File: src/rtl/cordic_nco_pkg.sv
// Shared constants and constant functions for the TDM CORDIC NCO.
//   - CORDIC_K       : aggregate CORDIC gain compensation factor
//   - quad_e         : encoding of the two phase MSBs (quadrant)
//   - quad_needs_fold: quadrants that are folded by half a circle
//   - atan_angle()   : micro-rotation angle for stage idx in phase units
//   - x0_from_amp()  : pre-scaled start value that yields amplitude amp
package cordic_nco_pkg;

  localparam real CORDIC_K = 0.6072529;
  localparam real PI       = 3.14159265358979323846;

  typedef enum logic [1:0] {
    QUAD_0 = 2'b00,
    QUAD_1 = 2'b01,
    QUAD_2 = 2'b10,
    QUAD_3 = 2'b11
  } quad_e;

  // Quadrants 1 and 2 lie outside [-90, 90) degrees. They are rotated by
  // half a circle, and the result is negated afterwards.
  function automatic logic quad_needs_fold(input quad_e q);
    return (q == QUAD_1) || (q == QUAD_2);
  endfunction

  // round(atan(2^-idx) * 2^phase_w / (2*pi)).
  // The arctangent is built from its power series so that the function only
  // needs plain real arithmetic during elaboration.
  function automatic int atan_angle(input int idx, input int phase_w);
    real x;
    real xp;
    real x2;
    real sum;
    real scale;
    x = 1.0;
    for (int k = 0; k < idx; k++) x = x / 2.0;
    if (idx == 0) begin
      sum = PI / 4.0;
    end else begin
      sum = 0.0;
      xp  = x;
      x2  = x * x;
      for (int n = 0; n < 40; n++) begin
        if ((n % 2) == 0) sum = sum + xp / real'(2 * n + 1);
        else              sum = sum - xp / real'(2 * n + 1);
        xp = xp * x2;
      end
    end
    scale = 1.0;
    for (int k = 0; k < phase_w; k++) scale = scale * 2.0;
    return $rtoi(sum * scale / (2.0 * PI) + 0.5);
  endfunction

  // The start vector is pre-shrunk by K so the rotated output magnitude is amp.
  function automatic int x0_from_amp(input int amp);
    return $rtoi(real'(amp) * CORDIC_K + 0.5);
  endfunction

endpackage

File: src/rtl/cordic_nco_tdm_rot_stage.sv
// One registered CORDIC micro-rotation stage (rotation mode).
// Ports:
//   i_clk, i_rst       clock, synchronous active-high reset
//   i_x, i_y, i_z      incoming vector and residual angle
//   i_val, i_neg, i_ch sideband: valid, fold flag, channel tag
//   o_*                the same set, registered after one micro-rotation
module cordic_rot_stage #(
  parameter int XW    = 18,
  parameter int ZW    = 16,
  parameter int CHW   = 2,
  parameter int SHIFT = 0,
  parameter int ANGLE = 0
) (
  input  logic                 i_clk,
  input  logic                 i_rst,
  input  logic signed [XW-1:0] i_x,
  input  logic signed [XW-1:0] i_y,
  input  logic signed [ZW-1:0] i_z,
  input  logic                 i_val,
  input  logic                 i_neg,
  input  logic [CHW-1:0]       i_ch,
  output logic signed [XW-1:0] o_x,
  output logic signed [XW-1:0] o_y,
  output logic signed [ZW-1:0] o_z,
  output logic                 o_val,
  output logic                 o_neg,
  output logic [CHW-1:0]       o_ch
);

  localparam logic signed [ZW-1:0] ANG = ZW'(ANGLE);

  logic                 w_pos;
  logic signed [XW-1:0] w_xs;
  logic signed [XW-1:0] w_ys;

  logic signed [XW-1:0] r_x;
  logic signed [XW-1:0] r_y;
  logic signed [ZW-1:0] r_z;
  logic                 r_val;
  logic                 r_neg;
  logic [CHW-1:0]       r_ch;

  // z >= 0 rotates counter-clockwise (d = +1).
  assign w_pos = ~i_z[ZW-1];
  assign w_xs  = i_x >>> SHIFT;
  assign w_ys  = i_y >>> SHIFT;

  always_ff @(posedge i_clk) begin
    // NOTE: only the valid bit is reset; data registers are don't-care while
    // their valid is low, so resetting them would only add reset fan-out.
    if (i_rst) r_val <= 1'b0;
    else       r_val <= i_val;
    r_x   <= w_pos ? (i_x - w_ys) : (i_x + w_ys);
    r_y   <= w_pos ? (i_y + w_xs) : (i_y - w_xs);
    r_z   <= w_pos ? (i_z - ANG)  : (i_z + ANG);
    r_neg <= i_neg;
    r_ch  <= i_ch;
  end

  assign o_x   = r_x;
  assign o_y   = r_y;
  assign o_z   = r_z;
  assign o_val = r_val;
  assign o_neg = r_neg;
  assign o_ch  = r_ch;

endmodule

File: src/rtl/cordic_nco_tdm.sv
// Multi-channel TDM CORDIC NCO. CH_NUM phase accumulators are issued
// round-robin into one shared pipelined CORDIC rotator. Each output sample is
// tagged with its channel. The latency from issue to val_o is ITER_NUM+3.
// Ports:
//   clk_i, rst_i          clock, synchronous active-high reset
//   en_i                  issue one channel per cycle while high
//   phase_clr_i           zero all phase accumulators
//   cfg_we_i/cfg_ch_i     config write strobe / target channel
//   cfg_inc_i/cfg_ofs_i   phase increment / phase offset for that channel
//   cos_o, sin_o          signed outputs (sin_o is -sin when EN_SIN_N)
//   ch_o, val_o           channel tag and valid of the current output
module cordic_nco_tdm
  import cordic_nco_pkg::*;
#(
  parameter int  CH_NUM   = 4,
  parameter int  P_INC_W  = 16,
  parameter int  ODAT_W   = 16,
  parameter int  ITER_NUM = 16,
  parameter int  AMP      = 32000,
  parameter bit  EN_SIN_N = 1'b0,
  localparam int CH_W     = (CH_NUM > 1) ? $clog2(CH_NUM) : 1
) (
  input  logic                     clk_i,
  input  logic                     rst_i,
  input  logic                     en_i,
  input  logic                     phase_clr_i,
  input  logic                     cfg_we_i,
  input  logic [CH_W-1:0]          cfg_ch_i,
  input  logic [P_INC_W-1:0]       cfg_inc_i,
  input  logic [P_INC_W-1:0]       cfg_ofs_i,
  output logic signed [ODAT_W-1:0] cos_o,
  output logic signed [ODAT_W-1:0] sin_o,
  output logic [CH_W-1:0]          ch_o,
  output logic                     val_o
);

  localparam int XW = ODAT_W + 2;
  localparam logic signed [XW-1:0]  X0      = XW'(x0_from_amp(AMP));
  localparam logic [P_INC_W-1:0]    HALF    = {1'b1, {(P_INC_W-1){1'b0}}};
  localparam logic signed [XW-1:0]  SAT_MAX = XW'((2 ** (ODAT_W - 1)) - 1);
  localparam logic signed [XW-1:0]  SAT_MIN = XW'(-(2 ** (ODAT_W - 1)));

  // ---------------------------------------------------------------------
  // Sequencer and per-channel registers
  // ---------------------------------------------------------------------
  logic [CH_W-1:0]    r_ptr;
  logic [P_INC_W-1:0] r_acc [CH_NUM];
  logic [P_INC_W-1:0] r_inc [CH_NUM];
  logic [P_INC_W-1:0] r_ofs [CH_NUM];
  logic               w_cfg_hit;

  // Writes to channel indices that do not exist are dropped.
  assign w_cfg_hit = cfg_we_i && (int'(cfg_ch_i) < CH_NUM);

  always_ff @(posedge clk_i) begin
    if (rst_i)                              r_ptr <= '0;
    else if (en_i && int'(r_ptr) == CH_NUM - 1) r_ptr <= '0;
    else if (en_i)                          r_ptr <= r_ptr + 1'b1;
  end

  always_ff @(posedge clk_i) begin
    // NOTE: this small register file has a reset loop, unlike a RAM, because
    // every channel must restart from a known zero phase and zero config.
    if (rst_i) begin
      for (int c = 0; c < CH_NUM; c++) begin
        r_acc[c] <= '0;
        r_inc[c] <= '0;
        r_ofs[c] <= '0;
      end
    end else begin
      // A clear wins over the issuing channel's accumulator update.
      if (phase_clr_i) begin
        for (int c = 0; c < CH_NUM; c++) r_acc[c] <= '0;
      end else if (en_i) begin
        r_acc[r_ptr] <= r_acc[r_ptr] + r_inc[r_ptr];
      end
      // The issue in this cycle has already read the old inc/ofs.
      if (w_cfg_hit) begin
        r_inc[cfg_ch_i] <= cfg_inc_i;
        r_ofs[cfg_ch_i] <= cfg_ofs_i;
      end
    end
  end

  // ---------------------------------------------------------------------
  // Stage A: phase = acc + ofs of the issued channel
  // ---------------------------------------------------------------------
  logic [P_INC_W-1:0] r_a_phase;
  logic [CH_W-1:0]    r_a_ch;
  logic               r_a_val;

  always_ff @(posedge clk_i) begin
    if (rst_i) r_a_val <= 1'b0;
    else       r_a_val <= en_i;
    r_a_phase <= r_acc[r_ptr] + r_ofs[r_ptr];
    r_a_ch    <= r_ptr;
  end

  // ---------------------------------------------------------------------
  // Stage B: fold into [-90, 90) degrees
  // ---------------------------------------------------------------------
  quad_e                      w_quad;
  logic                       w_fold;
  logic signed [P_INC_W-1:0]  r_b_z;
  logic                       r_b_neg;
  logic [CH_W-1:0]            r_b_ch;
  logic                       r_b_val;

  assign w_quad = quad_e'(r_a_phase[P_INC_W-1 -: 2]);
  assign w_fold = quad_needs_fold(w_quad);

  always_ff @(posedge clk_i) begin
    if (rst_i) r_b_val <= 1'b0;
    else       r_b_val <= r_a_val;
    r_b_z   <= w_fold ? (r_a_phase - HALF) : r_a_phase;
    r_b_neg <= w_fold;
    r_b_ch  <= r_a_ch;
  end

  // ---------------------------------------------------------------------
  // CORDIC rotator chain
  // ---------------------------------------------------------------------
  logic signed [XW-1:0]      w_x   [ITER_NUM+1];
  logic signed [XW-1:0]      w_y   [ITER_NUM+1];
  logic signed [P_INC_W-1:0] w_z   [ITER_NUM+1];
  logic                      w_val [ITER_NUM+1];
  logic                      w_neg [ITER_NUM+1];
  logic [CH_W-1:0]           w_ch  [ITER_NUM+1];

  assign w_x[0]   = X0;
  assign w_y[0]   = '0;
  assign w_z[0]   = r_b_z;
  assign w_val[0] = r_b_val;
  assign w_neg[0] = r_b_neg;
  assign w_ch[0]  = r_b_ch;

  for (genvar i = 0; i < ITER_NUM; i++) begin : g_stage
    cordic_rot_stage #(
      .XW    (XW),
      .ZW    (P_INC_W),
      .CHW   (CH_W),
      .SHIFT (i),
      .ANGLE (atan_angle(i, P_INC_W))
    ) u_stage (
      .i_clk (clk_i),
      .i_rst (rst_i),
      .i_x   (w_x[i]),
      .i_y   (w_y[i]),
      .i_z   (w_z[i]),
      .i_val (w_val[i]),
      .i_neg (w_neg[i]),
      .i_ch  (w_ch[i]),
      .o_x   (w_x[i+1]),
      .o_y   (w_y[i+1]),
      .o_z   (w_z[i+1]),
      .o_val (w_val[i+1]),
      .o_neg (w_neg[i+1]),
      .o_ch  (w_ch[i+1])
    );
  end

  // ---------------------------------------------------------------------
  // Output stage: undo the fold, optional sin negation, saturate
  // ---------------------------------------------------------------------
  logic signed [XW-1:0] w_xo;
  logic signed [XW-1:0] w_yo;
  logic signed [XW-1:0] w_so;

  assign w_xo = w_neg[ITER_NUM] ? -w_x[ITER_NUM] : w_x[ITER_NUM];
  assign w_yo = w_neg[ITER_NUM] ? -w_y[ITER_NUM] : w_y[ITER_NUM];
  assign w_so = EN_SIN_N ? -w_yo : w_yo;

  function automatic logic signed [ODAT_W-1:0] sat(input logic signed [XW-1:0] v);
    if (v > SAT_MAX) return SAT_MAX[ODAT_W-1:0];
    if (v < SAT_MIN) return SAT_MIN[ODAT_W-1:0];
    return v[ODAT_W-1:0];
  endfunction

  always_ff @(posedge clk_i) begin
    if (rst_i) begin
      cos_o <= '0;
      sin_o <= '0;
      ch_o  <= '0;
      val_o <= 1'b0;
    end else begin
      val_o <= w_val[ITER_NUM];
      if (w_val[ITER_NUM]) begin
        cos_o <= sat(w_xo);
        sin_o <= sat(w_so);
        ch_o  <= w_ch[ITER_NUM];
      end
    end
  end

endmodule

File: config.mk
export PLATFORM = ihp-sg13g2
export DESIGN_NAME = cordic_nco_tdm
export DESIGN_NICKNAME = d
export VERILOG_FILES = /design/src/rtl/cordic_nco_pkg.sv /design/src/rtl/cordic_nco_tdm_rot_stage.sv /design/src/rtl/cordic_nco_tdm.sv
export SDC_FILE = /design/constraint.sdc
export NUM_CORES = 2
export LEC_CHECK = 0
export BUFFER_PORTS_ARGS = -buffer_cell sg13g2_buf_2
export CORE_MARGIN = 20
export CORE_UTILIZATION = 55
export DETAILED_ROUTE_END_ITERATION = 8
export GPL_ROUTABILITY_DRIVEN = 0
export PLACE_DENSITY = 0.7
export SLEW_MARGIN = 10
export SYNTH_ARGS = -nofsm -noshare
export SYNTH_HDL_FRONTEND = slang
export SYNTH_HIERARCHICAL = 1
export SYNTH_SLANG_ARGS = --single-unit
export TNS_END_PERCENT = 20
File: constraint.sdc
create_clock -name clk_i -period 3.69 [get_ports clk_i]
set_input_delay 0.5535 -clock clk_i [delete_from_list [all_inputs] [get_ports clk_i]]
set_output_delay 0.5535 -clock clk_i [all_outputs]
set_load 0.05 [all_outputs]
==> results.md <==
- The flow ran to the end, but the final reports show violations.
- The checks that failed: max-fanout violations.
- The beginning of the worst hold path is r_b_z[5].
- The number of tapcells is 0.
- 0 antenna diodes ended up in the layout.
- The row count is 133.
- STA puts the critical path data arrival time at roughly 3.2 ns.
- For the final routed database, the setup TNS stands at 0 ns.
- The number of global-route vias before repair was 62046.
- Derived from the worst setup path, the maximum achievable clock frequency is 348 MHz.
- The detailed placer's ending HPWL is roughly 190 mm.
- The mean post-synth cell area is 15.2 um^2.
- The tree built by TritonCTS fans out to around 1100 sinks.
- The count of mapped cells out of synthesis is just over 9000.
- The number of iterations in the first detailed-routing pass is 5.
- The die is about 550 um wide.
- The end of the worst hold path is g_stage[0].u_stage/o_z[5].
- The class of the most critical hold timing path is register to register.
- The total leakage power is between 7 and 8 uW.
- The area of the die is approximately 0.3 mm^2.
- The worst IR drop on VDD is roughly 24 mV.
- The total CTS buffers is 191.
- The floorplan die height is between 500 and 600 um.
- The number of vias per cell after detailed routing is around 6.1.
- The classification of the worst setup path is register to register.
- The worst setup path is launched from a register.
- The clock latency reported for the late side of the worst-skew pair is between 0.4 and 0.5 ns.
- The first global-routing pass estimated between 300 and 400 mm of wire.
- The required time of the critical path is 4.00 ns.
- Dividing the detail-routed wire length by the instance count gives roughly 23 um.
- After the last flow step, the layout net total stands at roughly 11000.
- Entering global routing, the biggest net connects 17 pins.
- The final-report hold violation count came to 0.
- The final core area utilization is 0.612.
- The number of cells on the worst reg-to-reg path is 16.
- Buffers inserted to repair hold after CTS numbered 0.
- In the routed design, unresolved DRC markers number 0.
- The clock skew is ~0.022 ns.
- The total routing usage reported by global routing is 0.102.
- The reg-to-reg startpoint is g_stage[0].u_stage/o_z[15].
- After detailed routing, the wire length on Metal2 is 135 mm.
- The part of the cycle the worst path needs is 0.780.
- Setup violations remaining at the end of the flow were counted as 0.
- The total Metal3 wirelength after detailed routing is 101 mm.
- For this run, the number of Yosys warnings is 19.
- The worst-case register-to-register setup slack is a little over 0.8 ns.
- The reg-to-reg endpoint is g_stage[1].u_stage/o_y[17].
- From synthesis to final layout, the design area changed by 10.0%.
- The share of layout cells above drive strength 1 is 0.0425.
- Setup repair after global routing left no endpoint under its margin.
- The remaining antenna violation count after routing is 0.
- The overall routed net length is approximately 250 mm.
- In the detailed route, the total length drawn on Metal4 is approximately 9.5 mm.
- The number of cells upsized or downsized after cts is 0.
- The violation count after the first detailed-route iteration is around 3700.
- The instance count along the most critical hold path is 0.
- CTS built an H-tree with a depth of 5.
- The top-level I/O count is 74.
- The cell at the root of the clock tree is buf_16.
- The routed design could run at a clock period as short as ~2.9 ns.
- The number of max-fanout violations in the final report is 1.
- For this configuration, the core starts out at a cell density of 0.556.
- Summing over every cut layer, the via total after detailed routing is approximately 64000.
- For the pin with the worst max-slew slack, the measured transition is around 0.60 ns.
- The core outline area is about 0.26 mm^2.
- TritonCTS built the clock tree.
- The tool flagged a number of max-cap violations equal to 0.
- The clock-pin transition on the worst setup and hold timing paths is around 0.03 ns.
- Input and output buffers added on the ports amount to between 70 and 80.
- Once the clock tree was built, the setup fixing pass inserted 0 buffers.
- The count of pins over their slew limit is 0.
- In this run the worst path has a maximum fanout of 8.
- The remaining global-route overflow is 0.
- The worst pin sits at a relative slew slack of 0.759.
- Counting along the longest clock path gives a buffer depth of 4.
- The cell area power density is roughly 460 mW/mm^2.
- The cell area that synthesis handed to floorplanning was 0.142 mm^2.
- The worst setup path is captured at a register.
- The filler cells instantiated in the layout total between 10000 and 15000.
- The number of antenna violations at the first check in global routing came to 3.
worst max-delay path by stage:
stage | from | endpoint | slack (ns) | cells after the start
floorplan | g_stage[0].u_stage/o_x[1] | g_stage[1].u_stage/o_y[17] | 1.37 | 15
global placement | g_stage[0].u_stage/o_z[15] | g_stage[1].u_stage/o_y[17] | 0.94 | 16
detailed placement | g_stage[0].u_stage/o_z[15] | g_stage[1].u_stage/o_y[17] | 0.89 | 16
CTS | g_stage[1].u_stage/o_z[15] | g_stage[2].u_stage/o_x[17] | 0.83 | 17
global route | g_stage[1].u_stage/o_z[15] | g_stage[2].u_stage/o_x[17] | 0.49 | 17
finish | g_stage[0].u_stage/o_z[15] | g_stage[1].u_stage/o_y[17] | 0.81 | 16
layer usage:
layer / part of all wire / vias up / global-route usage
Metal1: - / 33776 / -
Metal2: 0.55 / 28852 / 0.265
Metal3: 0.41 / 1746 / 0.152
Metal4: 0.039 / 12 / 0.00178
Metal5: 0.000098 / - / 0
flip-flops by register name, indices dropped and copies added (netlist names), 16 cells and up, named ones only:
register	flops
sin_o	16
g_stage.u_stage/o_x	287
g_stage.u_stage/o_z	225
g_stage.u_stage/o_ch	32
cos_o	16
r_inc	64
r_a_phase	16
r_acc	64
r_ofs	64
g_stage.u_stage/o_val	16
g_stage.u_stage/o_y	288
g_stage.u_stage/o_neg	16
area by class of cell:
cell class              instances  area [um^2]  share of cell area
multi-input cells            7023        76100               0.487
flip-flops and latches       1133        55500               0.355
clock buffers                 206         9320              0.0597
tie cells                    1214         8810              0.0564
repair buffers                554         4150              0.0266
inverters                     411         2250              0.0144
cell usage in the layout (no fill, tap or decap), types with 45 or more instances in the layout:
master	instances
nor4_1	106
or3_1	92
nor2b_1	170
nand2_1	652
mux2_1	122
xor2_1	276
buf_2	73
nor2_1	776
a21oi_1	550
mux4_1	47
or2_1	140
nand3_1	283
and3_1	77
tiehi	1149
nor4_2	49
a221oi_1	203
inv_1	403
nor3_1	271
buf_16	205
or4_1	45
nand4_1	95
nand2b_1	322
xnor2_1	1120
and2_1	263
nand3b_1	45
o21ai_1	765
a22oi_1	238
buf_1	481
dfrbpq_1	1133
tielo	65
a21o_1	166
worst max-delay path, stage by stage (launching register included):
cell	delay, ns
dfrbpq_1	0.23
buf_1	0.18
buf_1	0.18
buf_1	0.18
buf_1	0.19
buf_1	0.16
buf_1	0.18
nor2_2	0.10
xnor2_1	0.17
o21ai_1	0.17
a221oi_1	0.12
a21o_1	0.13
a221oi_1	0.18
a221oi_1	0.21
or3_1	0.18
a22oi_1	0.10
xnor2_1	0.10
power by group:
group          internal, uW  switching [uW]
logic                 13700           17700
clock network          8100            3870
registers             24200            3730
stage by stage:
step / hold WS (ns) / area, um^2 / worst slack, ns / std cells / total power, uW
after floorplan: 0.184 / 151000 / 1.37 / 10504 / 53400
after global routing: 0.123 / 156000 / 0.493 / 10541 / 75800
after detailed placement: 0.184 / 147000 / 0.891 / 10335 / 59100
after global placement: 0.184 / 147000 / 0.939 / 10335 / 58200
after CTS: 0.128 / 156000 / 0.825 / 10541 / 71400
final: 0.184 / 156000 / 0.812 / 10541 / 71200
No activity file was read; power rests on OpenSTA's default activity.
